===== src/rtl/display_frame_seq_pkg.sv =====
// Shared types and helpers for the visual-crypto frame sequencer.
// DISPLAY_FRAME_SEQ_RNDX_EN selects pairwise xor expansion of the random word.
package display_frame_seq_pkg;

    typedef enum logic [1:0] {
        IDLE  = 2'd0,
        FETCH = 2'd1,
        EMIT  = 2'd2
    } state_e;

    function automatic int nb_rndx(input int n);
        return n * (n - 1) / 2;
    endfunction

    // Lexicographic position of pair (i,j), i<j, among all pairs of n bits
    function automatic int pair_index(input int i, input int j, input int n);
        return i * n - i * (i + 1) / 2 + (j - i - 1);
    endfunction

`ifdef DISPLAY_FRAME_SEQ_RNDX_EN
    localparam int RNDSIZE_DEF = 5;
`else
    localparam int RNDSIZE_DEF = 7;
`endif

endpackage


===== src/rtl/display_frame_seq_if.sv =====
// Random-word input stream and pixel-row output stream of the sequencer.
// master = sequencer side, slave = TRNG/row-driver side.
interface display_frame_seq_if
    import display_frame_seq_pkg::*;
#(
    parameter int RNDSIZE = RNDSIZE_DEF,
    parameter int WIDTH   = 16,
    parameter int HEIGHT  = 8
);
    logic [RNDSIZE-1:0]         rnd;
    logic                       rnd_valid;
    logic                       rnd_ready;
    logic [WIDTH-1:0]           pix_row;
    logic [$clog2(HEIGHT)-1:0]  pix_row_idx;
    logic                       pix_last_row;
    logic                       pix_last_frame;
    logic                       pix_valid;
    logic                       pix_ready;

    modport master (
        input  rnd, rnd_valid, pix_ready,
        output rnd_ready, pix_row, pix_row_idx,
        output pix_last_row, pix_last_frame, pix_valid
    );

    modport slave (
        output rnd, rnd_valid, pix_ready,
        input  rnd_ready, pix_row, pix_row_idx,
        input  pix_last_row, pix_last_frame, pix_valid
    );
endinterface


===== src/rtl/display_frame_seq_xorexpand.sv =====
// Combinational pairwise xor expansion: rndx[k] = rnd[i]^rnd[j], pairs in lexicographic order.
module xorexpand_p
    import display_frame_seq_pkg::*;
#(
    parameter int RNDSIZE = 5,
    parameter int NOUT    = nb_rndx(RNDSIZE)
) (
    input  logic [RNDSIZE-1:0] rnd,
    output logic [NOUT-1:0]    rndx
);
    for (genvar i = 0; i < RNDSIZE; i++) begin : g_i
        for (genvar j = i + 1; j < RNDSIZE; j++) begin : g_j
            localparam int K = pair_index(i, j, RNDSIZE);
            if (K < NOUT) begin : g_out
                assign rndx[K] = rnd[i] ^ rnd[j];
            end
        end
    end
endmodule


===== src/rtl/segment2pixel.sv =====
// Renders a 7-segment glyph onto a WIDTH x HEIGHT bitmap; bit y*WIDTH+x is pixel (x,y).
module segment2pixel #(
    parameter int NB_SEGMENTS = 7,
    parameter int WIDTH       = 16,
    parameter int HEIGHT      = 8
) (
    input  logic [NB_SEGMENTS-1:0]  seg,
    output logic [WIDTH*HEIGHT-1:0] pix
);
    // Segment a..g owning pixel (x,y), or -1 for background
    function automatic int seg_owner(input int x, input int y, input int w, input int h);
        int  lw;
        int  mid;
        bit  hb;
        bit  lc;
        bit  rc;
        lw  = (w / 8 > 0) ? w / 8 : 1;
        mid = h / 2;
        hb  = (x >= lw) && (x < w - lw);
        lc  = (x < lw);
        rc  = (x >= w - lw);
        if (y == 0 && hb)                 return 0;
        if (y > 0 && y < mid && rc)       return 1;
        if (y > mid && y < h - 1 && rc)   return 2;
        if (y == h - 1 && hb)             return 3;
        if (y > mid && y < h - 1 && lc)   return 4;
        if (y > 0 && y < mid && lc)       return 5;
        if (y == mid && hb)               return 6;
        return -1;
    endfunction

    for (genvar y = 0; y < HEIGHT; y++) begin : g_y
        for (genvar x = 0; x < WIDTH; x++) begin : g_x
            localparam int OWN = seg_owner(x, y, WIDTH, HEIGHT);
            if (OWN >= 0 && OWN < NB_SEGMENTS) begin : g_on
                assign pix[y*WIDTH+x] = seg[OWN];
            end else begin : g_off
                assign pix[y*WIDTH+x] = 1'b0;
            end
        end
    end
endmodule


===== src/rtl/display_frame_seq.sv =====
// Visual-crypto frame generator: complementary frame pairs streamed row by row.
// Build option DISPLAY_FRAME_SEQ_RNDX_EN enables xor expansion of the random word.
module display_frame_seq
    import display_frame_seq_pkg::*;
#(
    parameter int NB_SEGMENTS = 7,
    parameter int RNDSIZE     = RNDSIZE_DEF,
    parameter int WIDTH       = 16,
    parameter int HEIGHT      = 8,
    parameter int NB_FRAMES   = 8
) (
    input  logic                   clk,
    input  logic                   rst_n,
    input  logic                   start,
    input  logic                   abort,
    input  logic [NB_SEGMENTS-1:0] msg,
    output logic                   busy,
    output logic                   done,
    display_frame_seq_if.master    io
);
    localparam int RW = $clog2(HEIGHT);
    localparam int FW = $clog2(NB_FRAMES);

    state_e                 state_q, state_d;
    logic [NB_SEGMENTS-1:0] msg_q, msg_d;
    logic [NB_SEGMENTS-1:0] r_q, r_d;
    logic [NB_SEGMENTS-1:0] selseg_q, selseg_d;
    logic [FW-1:0]          frame_q, frame_d;
    logic [RW-1:0]          row_q, row_d;
    logic                   done_q, done_d;
    logic [NB_SEGMENTS-1:0] r_new;

`ifdef DISPLAY_FRAME_SEQ_RNDX_EN
    if (nb_rndx(RNDSIZE) < NB_SEGMENTS) begin : g_chk
        $error("RNDSIZE too small for xor expansion");
    end
    xorexpand_p #(
        .RNDSIZE (RNDSIZE),
        .NOUT    (NB_SEGMENTS)
    ) u_xorexpand (
        .rnd  (io.rnd),
        .rndx (r_new)
    );
`else
    if (RNDSIZE < NB_SEGMENTS) begin : g_chk
        $error("RNDSIZE must be >= NB_SEGMENTS without expansion");
    end
    assign r_new = io.rnd[NB_SEGMENTS-1:0];
`endif

    logic [WIDTH*HEIGHT-1:0] pix;
    logic [WIDTH-1:0]        rows [HEIGHT];

    segment2pixel #(
        .NB_SEGMENTS (NB_SEGMENTS),
        .WIDTH       (WIDTH),
        .HEIGHT      (HEIGHT)
    ) u_s2p (
        .seg (selseg_q),
        .pix (pix)
    );

    for (genvar y = 0; y < HEIGHT; y++) begin : g_rows
        assign rows[y] = pix[y*WIDTH +: WIDTH];
    end

    logic beat, last_row, last_frame, can_start;
    assign beat       = (state_q == EMIT) && io.pix_ready && !abort;
    assign last_row   = (row_q == RW'(HEIGHT - 1));
    assign last_frame = (frame_q == FW'(NB_FRAMES - 1));
    assign can_start  = start && !done_q;

    always_ff @(posedge clk or negedge rst_n) begin
        if (!rst_n) begin
            state_q  <= IDLE;
            msg_q    <= '0;
            r_q      <= '0;
            selseg_q <= '0;
            frame_q  <= '0;
            row_q    <= '0;
            done_q   <= 1'b0;
        end else begin
            state_q  <= state_d;
            msg_q    <= msg_d;
            r_q      <= r_d;
            selseg_q <= selseg_d;
            frame_q  <= frame_d;
            row_q    <= row_d;
            done_q   <= done_d;
        end
    end

    always_comb begin
        state_d = state_q;
        if (abort) begin
            state_d = IDLE;
        end else begin
            unique case (state_q)
                IDLE:    if (can_start) state_d = FETCH;
                FETCH:   if (io.rnd_valid) state_d = EMIT;
                EMIT: begin
                    if (beat && last_row) begin
                        if (last_frame)      state_d = IDLE;
                        else if (frame_q[0]) state_d = FETCH;
                        else                 state_d = EMIT;
                    end
                end
                default: state_d = IDLE;
            endcase
        end
    end

    // Odd frames reuse the pair's word xored with msg, so no refetch bubble
    always_comb begin
        msg_d    = msg_q;
        r_d      = r_q;
        selseg_d = selseg_q;
        frame_d  = frame_q;
        row_d    = row_q;
        done_d   = 1'b0;
        if (abort) begin
            frame_d = '0;
            row_d   = '0;
        end else begin
            unique case (state_q)
                IDLE: begin
                    if (can_start) begin
                        msg_d   = msg;
                        frame_d = '0;
                        row_d   = '0;
                    end
                end
                FETCH: begin
                    if (io.rnd_valid) begin
                        r_d      = r_new;
                        selseg_d = r_new;
                    end
                end
                EMIT: begin
                    if (beat && last_row) begin
                        row_d   = '0;
                        frame_d = frame_q + FW'(1);
                        if (last_frame) begin
                            frame_d = '0;
                            done_d  = 1'b1;
                        end else if (!frame_q[0]) begin
                            selseg_d = r_q ^ msg_q;
                        end
                    end else if (beat) begin
                        row_d = row_q + RW'(1);
                    end
                end
                default: ;
            endcase
        end
    end

    always_comb begin
        busy              = (state_q != IDLE);
        done              = done_q;
        io.rnd_ready      = (state_q == FETCH) && !abort;
        io.pix_valid      = (state_q == EMIT) && !abort;
        io.pix_row        = rows[row_q];
        io.pix_row_idx    = row_q;
        io.pix_last_row   = last_row;
        io.pix_last_frame = last_frame;
    end
endmodule


===== src/flat_wrapper.sv =====
// flat-port wrapper written by rule: the top's interface ports become plain ports
module display_frame_seq_flat import display_frame_seq_pkg::*;
#(
    parameter int NB_SEGMENTS = 7,
    parameter int RNDSIZE     = RNDSIZE_DEF,
    parameter int WIDTH       = 16,
    parameter int HEIGHT      = 8,
    parameter int NB_FRAMES   = 8
)
  (clk, rst_n, start, abort, msg, busy, done, io_rnd, io_rnd_valid, io_pix_ready, io_rnd_ready, io_pix_row, io_pix_row_idx, io_pix_last_row, io_pix_last_frame, io_pix_valid);
  display_frame_seq_if #(.RNDSIZE(RNDSIZE), .WIDTH(WIDTH), .HEIGHT(HEIGHT)) io_i ();
  input  logic clk;
  input  logic rst_n;
  input  logic start;
  input  logic abort;
  input  logic [NB_SEGMENTS-1:0] msg;
  output logic busy;
  output logic done;
  input wire logic [$bits(io_i.rnd)-1:0] io_rnd;
  input wire logic [$bits(io_i.rnd_valid)-1:0] io_rnd_valid;
  input wire logic [$bits(io_i.pix_ready)-1:0] io_pix_ready;
  output wire logic [$bits(io_i.rnd_ready)-1:0] io_rnd_ready;
  output wire logic [$bits(io_i.pix_row)-1:0] io_pix_row;
  output wire logic [$bits(io_i.pix_row_idx)-1:0] io_pix_row_idx;
  output wire logic [$bits(io_i.pix_last_row)-1:0] io_pix_last_row;
  output wire logic [$bits(io_i.pix_last_frame)-1:0] io_pix_last_frame;
  output wire logic [$bits(io_i.pix_valid)-1:0] io_pix_valid;
  assign io_i.rnd = io_rnd;
  assign io_i.rnd_valid = io_rnd_valid;
  assign io_i.pix_ready = io_pix_ready;
  assign io_rnd_ready = io_i.rnd_ready;
  assign io_pix_row = io_i.pix_row;
  assign io_pix_row_idx = io_i.pix_row_idx;
  assign io_pix_last_row = io_i.pix_last_row;
  assign io_pix_last_frame = io_i.pix_last_frame;
  assign io_pix_valid = io_i.pix_valid;
  display_frame_seq #(.NB_SEGMENTS(NB_SEGMENTS), .RNDSIZE(RNDSIZE), .WIDTH(WIDTH), .HEIGHT(HEIGHT), .NB_FRAMES(NB_FRAMES)) u_core (.clk(clk), .rst_n(rst_n), .start(start), .abort(abort), .msg(msg), .busy(busy), .done(done), .io(io_i));
endmodule

===== config.mk =====
export PLATFORM = asap7
export DESIGN_NAME = display_frame_seq_flat
export DESIGN_NICKNAME = d
export VERILOG_FILES = /design/src/rtl/display_frame_seq_pkg.sv /design/src/rtl/display_frame_seq_if.sv /design/src/rtl/display_frame_seq_xorexpand.sv /design/src/rtl/segment2pixel.sv /design/src/rtl/display_frame_seq.sv /design/src/flat_wrapper.sv
export SDC_FILE = /design/constraint.sdc
export NUM_CORES = 1
export LEC_CHECK = 0
export BUFFER_PORTS_ARGS = -buffer_cell BUFx4_ASAP7_75t_R
export CAP_MARGIN = 20
export CORE_MARGIN = 1
export CORE_UTILIZATION = 59
export CORNER = TC
export DETAILED_ROUTE_END_ITERATION = 8
export PLACE_DENSITY = 0.86
export SYNTH_ARGS = -nofsm -noshare
export SYNTH_HDL_FRONTEND = slang
export SYNTH_SLANG_ARGS = --single-unit

===== constraint.sdc =====
# times in ps, capacitances in fF
create_clock -name clk -period 535 [get_ports clk]
set_clock_uncertainty 20 [all_clocks]
set_input_delay 53.5 -clock clk [delete_from_list [all_inputs] [get_ports clk]]
set_output_delay 53.5 -clock clk [all_outputs]
set_load 2 [all_outputs]

# == Word level (Yosys, flattened, before mapping) ==
# Cells that the tools add are included.
# totals
register_bits,30
# classes
reduce_logical,18
magnitude_cmp,1
bitwise,3
eq_ne,12
mux,28
add_sub_neg,2
# ops
operator,count
binary-select mux 16 bit (select 3 bit),1
2-to-1 mux 16 bit,2
2-to-1 mux 7 bit,4
2-to-1 mux 3 bit,7
AND reduction 3 bit,5
case mux 7 bit (2 select lines),1
2-to-1 mux 2 bit,6
case mux 3 bit (2 select lines),2
XOR 7 bit,1
"adder 3 x 1 -> 3 bit, second input constant",2
"equality test 3 bit, second input constant",2
logical AND 1 bit,6
"inequality test 2 bit, second input constant",3
"inequality test 3 x 2 -> 1 bit, second input constant",2
case mux 2 bit (3 select lines),1
AND reduction 6 bit,1
"greater-or-equal comparator 4 bit, second input constant",1
2-to-1 mux 1 bit,4
"inequality test 4 x 2 -> 1 bit, second input constant",1
NOT 3 -> 4 bit,1
nonzero test 2 bit,2
"inequality test 3 bit, second input constant",1
nonzero test 3 bit,1
"equality test 2 x 1 -> 1 bit, second input constant",1
5 further kinds,6

# == Logic depth before layout (Yosys ltp) ==
# Gate-level depths: netlist (run 1).
# logic_depth
word_depth,7
ltp_mapped,9

# == Modules after synthesis ==
# A second synthesis (run 1) with hierarchy kept.
# hier_totals
cells_unflattened,501
hier_area_um2,54.777
# by_module_without_submodules
module,seq_area_each_um2,n_inst,cells_per_inst,area_each_um2
display_frame_seq,11.372,1,372,45.402
segment2pixel,0.000,1,129,9.375

# == Worst setup path before layout (run 1) ==
# No wires, ideal clock.
# synth_timing
path_kind,register -> register
from,"register u_core.row_q[0], in the netlist u_core.io.pix_row_idx[0]"
to,register u_core.selseg_q[4]
path_slack_ps,213.6
synth_period_minus_slack_ps,321.4
setup_time_ps,18.8
path_stages_with_launch,9
n_path_buf,3
t_arrival_ps,282.6
cell_sequence,DFFASRHQNx1 > BUFx6f > OR3x1 > OR5x1 > AO221x1 > BUFx6f > BUFx12f > NAND2x1 > OA21x2
# synth_via
elab_chain_len,4
# synth_lines
item,line_no,text
from (decl),display_frame_seq.sv:29,"logic [RW-1:0] row_q, row_d;"
from (signal assigned),display_frame_seq.sv:88,row_q <= row_d;
equality test 3 bit,display_frame_seq.sv:69,assign last_row = (row_q == RW'(HEIGHT - 1));
logical AND 1 bit,display_frame_seq.sv:140,if (beat && last_row) begin
inequality test 2 x 1 -> 1 bit (no source line),-,
AND reduction 6 bit (no source line),-,
to (signal assigned),display_frame_seq.sv:86,selseg_q <= selseg_d;
to (decl),display_frame_seq.sv:27,"logic [NB_SEGMENTS-1:0] selseg_q, selseg_d;"
# Every way passes these cells.
# A chain may end at the register's enable or synchronous reset.

# == Worst setup path after layout (run 1) ==
# layout_timing
from,"register u_core.row_q[0], in the netlist u_core.io.pix_row_idx[0]"
to,output io_pix_row[4]
# layout_via
elab_chain_len,4
# layout_lines
item,line_no,text
NOT 3 -> 4 bit (not written as such),display_frame_seq.sv:163,io.pix_row = rows[row_q];
binary-select mux 16 bit (select 3 bit),display_frame_seq.sv:163,
2-to-1 mux 16 bit (not written as such) (2 in a row),display_frame_seq.sv:163,
to (decl),flat_wrapper.sv:23,output wire logic [$bits(io_i.pix_row)-1:0] io_pix_row;
# Every way passes these cells. The select of a mux whose other input is x is not followed.

==> summary.txt, run 1 <==
Pwr
  – Clock power frac: 10.0%
  – Reg power frac: 38.0%
  – Switch Pwr: 0.000117 W
  – Gate power share: 51.9%
  – PwrDens: 10600 nW/um^2
  – Switching share of power: 35.3%
  – P_leak: 22.9 nW
  – Int Power: 0.000215 W
  – Worst VDD drop: 2.07 mV

Die
  – Site Rows: 24
  – Core Region: 42.3 um^2
  – Die area: 73.5 um^2
  – DIE HEIGHT: 8.58 um
  – I/O pin cnt: 45
  – DIE WIDTH: 8.58 um
  – Effective utilization at floorplan: 60.3%

Placement
  – Gpl congestion: 0.496
  – Port Buffers: 44
  – HPWL after DPL: 340 um

Setup path
  – Critical path buffers and inverters: 2
  – Arrival time worst endpoint: 314 ps
  – Critical-path cell list: OR3x1 > INVx1 > AO32x1 > BUFx4
  – Peak fanout along the critical path: 12
  – Worst path max stage delay: 88 ps
  – Delay-heaviest family, CP: flip-flops
  – Slowest CP cell: DFFASRHQNx1
  – Critical path data required time: 462 ps
  – Critical Path End Type: output pin
  – Type of the worst setup path: reg2out
  – Startpoint class of the critical path: flip-flop

Layout
  – ANT cells: 0
  – FF+latch area: 11.4 um^2
  – Filler cells: 228
  – Layout overhead on the synthesized area: 22.9%
  – Multi-input logic area: 11.2 um^2
  – Final Net Count: 267
  – Share of cells above drive strength 1: 34.4%

Synth
  – Synth Instances: 187
  – Yosys cell types: 25
  – Post-Syn Area: 25.5 um^2
  – YS warnings: 1
  – Post-synth ARST share: 100%
  – Synth Flop Type: DFFASRHQNx1
  – Post-Syn Area per Cell: 0.136 um^2
  – Synth Register Bits: 30
  – Sequential element share of the synthesized area: 44.6%

Timing
  – Worst slew pin tran: 128 ps
  – Final hold vios: 0
  – Sum of negative setup slack: 0 ps
  – Final Cycle Share: 72.5%
  – Max-slew violation count: 0
  – Fin crit period: 388 ps
  – Setup violations, final: 0
  – Worst Hold Margin: 2.85 ps
  – Unrepaired setup endpoints after global routing: false
  – Max Freq: 2580 MHz
  – Worst slew margin: 60.0%

Clock network
  – CTS Buffer Depth: 2
  – CTS root buf: BUFx2
  – Number of buffers created by CTS: 5
  – Clock Pin Slew Worst Setup and Hold Paths: 27 ps
  – Hold Buf Count CTS: 1
  – CTS tree: built
  – Setup bufs post-CTS: 0
  – Clk Latency, worst-skew pair: 49 ps
  – H-tree level count: 2
  – Clock Sinks: 30
  – PostCTS Resize Cnt: 0

Global route
  – Overall global routing resource usage: 7.50%
  – Gr ovfl total: 0
  – First-pass GRT wire length: 714 um
  – Largest net degree at the start of global routing: 31
  – Vias in the first global route: 1641

Job
  – Max Cap Viol: 0

Detailed routing
  – Drt first-iter violations: 40
  – Via count: 1775
  – Final ANT Viol Nets: 0
  – M2 wire length: 149 um
  – WL per Instance: 1.44 um
  – Pre-Repair DR Iteration Count: 2
  – DRC Markers: 0
  – DR WL M4: 53 um
  – DR vias/cell: 6.02
  – DRT Wirelength: 426 um
  – Routed wl M3: 197 um

Min path
  – Hold Crit Class: in2async

Status
  – Run status: completed
[per-stage QoR]
step	total power, W	worst slack, ps	util (%)	instances	cell area, um^2
after floorplan	0.000275	214	-	216	26.8
after global placement	0.000299	183	72.7	287	30.8
after detailed placement	0.000300	177	72.7	287	30.8
after CTS	0.000332	148	74.1	295	31.4
after global routing	0.000343	135	74.1	295	31.4
final	0.000332	147	74.1	295	31.4
[synthesized netlist by cell type (all sizes together) (3+ instances only)]
cell type / number / area, um^2
OAI21: 5 / 0.583
BUF: 21 / 1.90
OA21: 18 / 1.84
OR3: 8 / 0.700
XOR2: 7 / 1.12
NOR2: 10 / 0.875
OR2: 4 / 0.350
NAND2: 18 / 1.57
INV: 22 / 0.977
DFFASRHQN: 30 / 11.4
AND3: 9 / 0.787
AO21: 21 / 1.84
AO221: 3 / 0.437
[cell usage in the layout (no fill, tap or decap), drive strengths merged]
master / instances
AO32: 2
OAI21: 5
DFFASRHQN: 30
AO221: 3
OA21: 18
BUF: 52
OA222: 1
OR5: 1
INV: 22
NOR2: 10
AND4: 1
OR2: 4
AND3: 9
AO21: 21
AOI21: 1
XOR2: 7
OR3: 8
TIEHI: 30
NAND2: 18
OR4: 2
AND2: 2
[metal layers]
layer	global-route usage (%)	part of all wire, %	up-vias
M3	13.9	46	126
M7	0	0	-
M6	0	0	0
M4	2.96	12	28
M1	-	-	695
M5	4.14	6.1	0
M2	16.0	35	926
[registers in the layout, indices dropped and copies added, names as in the netlist]
register / count
u_core.msg_q: 7
u_core.r_q: 7
u_core.selseg_q: 7
u_core.frame_q: 3
u_core.io.pix_row_idx: 3
u_core.state_q: 2
u_core.done: 1
[area by class of cell]
cell class / instances / area share, %
Tie cell: 30 / 4.18
Inverter: 22 / 3.11
Sequential cell: 30 / 36.3
Multi-Input combinational cell: 113 / 35.8
Tap cell: 48 / 4.46
Timing Repair Buffer: 45 / 14.6
Clock buffer: 7 / 1.63
[final timing paths]
kind	startpoint	endpoint	slack [ps]	cells past startpoint
worst max-delay path	u_core.io.pix_row_idx[0]	io_pix_row[4]	147	4
worst min-delay path	rst_n	u_core.frame_q[0]	3	2
worst max register to register	u_core.state_q[0]	u_core.selseg_q[6]	168	5
worst min register to register	u_core.frame_q[2]	u_core.frame_q[2]	42	1
max in group asynchronous	rst_n	u_core.selseg_q[3]	458	2
min in group clk	msg[2]	u_core.msg_q[2]	9	2
[cells by family (layout without fill, tap and decap cells)]
kind of cell,after synthesis,in the layout,share of synthesized area (%)
other,1,30,0.171
DFF,30,30,44.6
xor gates and xnor gates,7,7,4.40
and+or+nand+nor,55,55,19.1
buffers and inverters,43,74,11.3
AOI/OAI and AO/OA,51,51,20.5
[power groups by stage]
stage	sequential [W]	clock, W	combinational [W]
floorplan	0.000119	0	0.000156
global placement	0.000128	0	0.000171
detailed placement	0.000128	0	0.000173
CTS	0.000126	0.0000334	0.000173
global route	0.000128	0.0000353	0.000180
finish	0.000126	0.0000333	0.000172
Note: power is estimated with default switching activity, not from simulation.
==> run 2: changes to the inputs <==
--- a/config.mk
+++ b/config.mk
@@ -8,10 +8,10 @@
 export BUFFER_PORTS_ARGS = -buffer_cell BUFx4_ASAP7_75t_R
 export CAP_MARGIN = 20
 export CORE_MARGIN = 1
-export CORE_UTILIZATION = 59
+export CORE_UTILIZATION = 55
 export CORNER = TC
 export DETAILED_ROUTE_END_ITERATION = 8
-export PLACE_DENSITY = 0.86
+export PLACE_DENSITY = 0.81
 export SYNTH_ARGS = -nofsm -noshare
 export SYNTH_HDL_FRONTEND = slang
 export SYNTH_SLANG_ARGS = --single-unit
==> constraint.sdc (replaced) <==
# times in ps, capacitances in fF
create_clock -name clk -period 390 [get_ports clk]
set_clock_uncertainty 20 [all_clocks]
set_input_delay 39 -clock clk [delete_from_list [all_inputs] [get_ports clk]]
set_output_delay 39 -clock clk [all_outputs]
set_load 2 [all_outputs]
==> run 2 against run 1 <==
Sequential power grew 33%. Non-clock buffer count grew 18. Largest power group unchanged. Wire length grew 7.0%. Worst hold slack gained 3.1 ps. Flip-flop and latch count is the same. Sequential share of layout area shrank 1.5 points. Design area grew 4.3%. Highest routed layer unchanged. Combinational power grew 44%. Register-to-register slack lost 130 ps. Cell count grew 6.1%. First-iteration DRC count grew 70%.
==> summary.txt, run 2 (same netlist as run 1, synthesis figures left out) <==
Global route
  – First-pass GRT wire length: 759 um
  – Vias in the first global route: 1760
  – Gr ovfl total: 0
  – Largest net degree at the start of global routing: 31
  – Overall global routing resource usage: 7.62%

Layout
  – Share of cells above drive strength 1: 38.9%
  – Most frequent cells in the layout: 44 x BUFx4, 30 x DFFASRHQNx1, 30 x TIEHIx1
  – Final Net Count: 285
  – Commonest non-fill, non-tap cell in the layout: BUFx4
  – Largest registers: u_core.msg_q: 7 flops, u_core.r_q: 7 flops, u_core.selseg_q: 7 flops
  – ANT cells: 0
  – Layout overhead on the synthesized area: 28.2%

Placement
  – Gpl congestion: 0.492
  – Port Buffers: 44
  – HPWL after DPL: 351 um

Min path
  – Hold Path Depth: 3
  – Hold Crit Class: in2reg
  – Beginning of the worst hold path: io_rnd_valid

Pwr
  – Total power: 0.000461 W
  – Worst VDD drop: 2.82 mV
  – P_leak: 24.5 nW
  – PwrDens: 14100 nW/um^2

Detailed routing
  – DRT Wirelength: 456 um
  – Pre-Repair DR Iteration Count: 3
  – WL per Instance: 1.46 um
  – Drt first-iter violations: 68
  – DRC Markers: 0
  – Final ANT Viol Nets: 0
  – Via count: 1859
  – DR vias/cell: 5.94

Timing
  – Worst slew margin: 59.8%
  – Max-slew violation count: 0
  – Setup violations, final: 0
  – Worst slew pin tran: 129 ps
  – Unrepaired setup endpoints after global routing: false
  – Fin crit period: 358 ps
  – Sum of negative setup slack: 0 ps
  – Max Freq: 2790 MHz
  – Final hold vios: 0
  – Final Cycle Share: 91.8%

Setup path
  – Setup crit start: u_core.io.pix_row_idx[2]
  – Peak fanout along the critical path: 12
  – Startpoint class of the critical path: flip-flop
  – Critical path data required time: 331 ps
  – Critical-path cell list: OR3x1 > INVx1 > AO32x1 > BUFx4
  – Type of the worst setup path: reg2out
  – Worst r2r src: u_core.io.pix_row_idx[2]
  – Arrival time worst endpoint: 299 ps
  – Worst path max stage delay: 75 ps
  – Path depth of the worst reg2reg path: 5
  – Critical Path End Type: output pin
  – Slowest CP cell: DFFASRHQNx1

Die
  – Core Region: 43.7 um^2
  – DIE WIDTH: 8.81 um
  – Site Rows: 24
  – DIE HEIGHT: 8.81 um
  – Die area: 77.6 um^2
  – I/O pin cnt: 45
  – Effective utilization at floorplan: 58.3%

Clock network
  – CTS tree: built
  – Clock Pin Slew Worst Setup and Hold Paths: 26 ps
  – H-tree level count: 2
  – CTS Buffer Depth: 2
  – Clock Sinks: 30
  – Clk Latency, worst-skew pair: 48 ps
  – Number of buffers created by CTS: 5
  – CTS root buf: BUFx2

Job
  – Max Cap Viol: 0

Status
  – Run status: completed
## run 2: critical path: cells and delay by family (launching register included)
| kind | cells | cell delay (ps) |
|---|---|---|
| flops | 1 | 75 |
| simple gates | 1 | 44 |
| compound gates | 1 | 61 |
| buf+inv | 2 | 70 |
## run 2: power by group
part | switching, W | leakage [nW] | internal [W]
combinational | 0.000103 | 18.9 | 0.000145
clock | 0.0000273 | 0.477 | 0.0000181
sequential | 0.0000322 | 5.14 | 0.000135
## run 2: what timing repair did
item | CTS | global route
endpoints found under the setup margin | 0 | 0
gates resized for setup | 0 | 0
hold endpoints to repair | 44 | 0
setup buffers | 0 | 0
hold buffers | 16 | 0
## run 2: layer usage
layer	track usage, %	wire (um)	up-vias
M1	-	-	731
M2	16.3	165	986
M3	14.0	211	118
M4	3.94	55	24
M5	3.45	24	0
M6	0	0	0
M7	0	0	-
## run 2: cell type report
| type | count | area (um^2) |
|---|---|---|
| fillers | 223 | 11.0 |
| well taps | 48 | 1.40 |
| repair buffers | 63 | 5.92 |
| tie cells | 30 | 1.31 |
| flip-flops and latches | 30 | 11.4 |
| inverters | 22 | 0.977 |
| multi-input cells | 113 | 11.2 |
| clock buffers | 7 | 0.510 |
## run 2: worst paths after layout
| path | end | slack, ps |
|---|---|---|
| setup / recovery | io_pix_row[6] | 32 |
| hold / removal | u_core.state_q[0] | 6 |
| setup reg to reg | u_core.selseg_q[2] | 42 |
| hold reg to reg | u_core.frame_q[2] | 44 |
| max in group asynchronous | u_core.frame_q[2] | 295 |
| min in group asynchronous | u_core.msg_q[6] | 25 |
## run 2: metrics by stage
step	worst slack, ps	area (um^2)	hold slack [ps]	instances	util [%]
2_1_floorplan	68.6	26.8	-2.16	216	-
3_3_place_gp	51.9	31.0	35.1	290	71.0
3_5_place_dp	47.4	31.0	35.4	290	71.0
4_1_cts	30.3	32.7	3.54	313	74.8
5_1_grt	15.4	32.7	1.91	313	74.8
6_report	32.1	32.7	5.91	313	74.8
==> run 3: changes to the inputs <==
--- a/config.mk
+++ b/config.mk
@@ -8,10 +8,12 @@
 export BUFFER_PORTS_ARGS = -buffer_cell BUFx4_ASAP7_75t_R
 export CAP_MARGIN = 20
 export CORE_MARGIN = 1
-export CORE_UTILIZATION = 55
+export CORE_UTILIZATION = 45
 export CORNER = TC
+export CTS_BUF_LIST = BUFx4_ASAP7_75t_R
 export DETAILED_ROUTE_END_ITERATION = 8
-export PLACE_DENSITY = 0.81
+export PLACE_DENSITY = 0.68
+export SLEW_MARGIN = 20
 export SYNTH_ARGS = -nofsm -noshare
 export SYNTH_HDL_FRONTEND = slang
 export SYNTH_SLANG_ARGS = --single-unit
==> run 3 against run 2 <==
Worst hold slack worse by 3.3 ps. Register-to-register slack hardly changed. Clock power up 24%. First-iteration DRC count decreased by 54%. Die area rose by 17%. Combinational power is essentially flat. Cell count up 2.2%. Sequential power hardly changed. Utilization fell by 14 points. Critical path depth is the same. Wire length increased by 1.1%.
==> summary.txt, run 3 (same netlist as run 1, synthesis figures left out) <==
Placement
  – Port Buffers: 44
  – Cell Area, Placed: 31.2 um^2
  – HPWL after DPL: 360 um
  – Gpl congestion: 0.546

Clock network
  – Setup bufs post-CTS: 0
  – CTS tree: built
  – H-tree level count: 2
  – Clock Pin Slew Worst Setup and Hold Paths: 20 ps
  – Clk Latency, worst-skew pair: 53 ps
  – CTS root buf: BUFx4
  – CTS Buffer Depth: 2
  – Number of buffers created by CTS: 5
  – Clock Sinks: 30

Pwr
  – Worst VDD drop: 2.82 mV
  – P_leak: 24.8 nW
  – Total power: 0.000472 W
  – PwrDens: 14300 nW/um^2

Setup path
  – Critical Path End Type: output pin
  – Startpoint class of the critical path: flip-flop
  – Type of the worst setup path: reg2out
  – Peak fanout along the critical path: 12
  – Path depth of the worst reg2reg path: 5
  – Arrival time worst endpoint: 303 ps
  – Critical path data required time: 331 ps

Timing
  – Worst slew pin tran: 139 ps
  – Max-slew violation count: 0
  – Final Cycle Share: 92.8%
  – Unrepaired setup endpoints after global routing: false
  – Setup violations, final: 0
  – Max Freq: 2760 MHz
  – Final hold vios: 0
  – Worst Hold Margin: 2.64 ps
  – Fin crit period: 362 ps
  – Sum of negative setup slack: 0 ps
  – Worst slew margin: 56.7%

Job
  – Max Cap Viol: 0

Global route
  – Overall global routing resource usage: 6.77%
  – Largest net degree at the start of global routing: 31
  – Vias in the first global route: 1786
  – Gr ovfl total: 0
  – First-pass GRT wire length: 783 um

Layout
  – Largest registers: u_core.msg_q: 7 flops, u_core.r_q: 7 flops, u_core.selseg_q: 7 flops
  – Final Net Count: 285
  – ANT cells: 0
  – Final Instance Area: 33.1 um^2
  – Most frequent cells in the layout: 49 x BUFx4, 30 x DFFASRHQNx1, 30 x TIEHIx1
  – Share of cells above drive strength 1: 39.1%
  – Commonest non-fill, non-tap cell in the layout: BUFx4
  – Layout overhead on the synthesized area: 29.6%

Detailed routing
  – DR vias/cell: 5.67
  – Final ANT Viol Nets: 0
  – Pre-Repair DR Iteration Count: 3
  – DRT Wirelength: 461 um
  – DRC Markers: 0
  – Drt first-iter violations: 31
  – Via count: 1815
  – WL per Instance: 1.44 um

Die
  – DIE HEIGHT: 9.53 um
  – DIE WIDTH: 9.53 um
  – Die area: 90.8 um^2
  – Site Rows: 27
  – Effective utilization at floorplan: 47.0%
  – Core Region: 54.3 um^2
  – I/O pin cnt: 45

Status
  – Run status: completed

Min path
  – Hold Path Depth: 3
  – Hold Crit Class: in2reg
-- run 3: cell count changes in the layout (fill, tap and decap cells not counted), sizes merged --
cell / change
BUF: -2
INV: +3
-- run 3: metal layers --
| layer | share of wire (%) | GRT usage (%) | routed length, um |
|---|---|---|---|
| M2 | 38 | 15.0 | 173 |
| M3 | 46 | 13.1 | 211 |
| M4 | 11 | 2.53 | 53 |
| M5 | 4.8 | 2.64 | 22 |
| M6 | 0 | 0 | 0 |
| M7 | 0 | 0 | 0 |
-- run 3: worst max-delay path: stages, from the launching register on --
cell,delay (ps)
DFFASRHQNx1,73
OR3x1,44
INVx1,28
AO32x1,61
BUFx4,42
-- run 3: repair_timing --
action	CTS	global route
gates resized for setup	0	0
hold endpoints to repair	44	0
hold buffers	16	0
-- run 3: final timing paths --
check,start,end,slack [ps]
max,u_core.io.pix_row_idx[2],io_pix_row[13],28
min,io_rnd_valid,u_core.state_q[0],3
max reg2reg,u_core.io.pix_row_idx[2],u_core.selseg_q[5],41
min reg2reg,u_core.frame_q[2],u_core.frame_q[2],44
max in group asynchronous,rst_n,u_core.selseg_q[4],295
min in group asynchronous,rst_n,u_core.frame_q[2],15
-- run 3: area by class of cell --
| class | instances | area [um^2] |
|---|---|---|
| fillers | 332 | 21.3 |
| tie cells | 30 | 1.31 |
| flip-flops and latches | 30 | 11.4 |
| repair buffers | 63 | 5.92 |
| clock buffers | 5 | 0.510 |
| well taps | 54 | 1.57 |
| multi-input cells | 113 | 11.2 |
| clock inverters | 3 | 0.175 |
| inverters | 22 | 0.977 |
-- run 3: where the power goes --
part | internal, W | switching (W)
Combinational | 0.000145 | 0.000103
Sequential | 0.000135 | 0.0000321
Clock | 0.0000250 | 0.0000312
-- run 3: per-stage QoR --
stage | worst slack (ps) | std cells | util (%)
after floorplan | 68.6 | 216 | -
after global placement | 51.5 | 296 | 57.5
after detailed placement | 45.4 | 296 | 57.5
after CTS | 26.6 | 320 | 60.9
after global routing | 13.7 | 320 | 60.9
final | 28.0 | 320 | 60.9
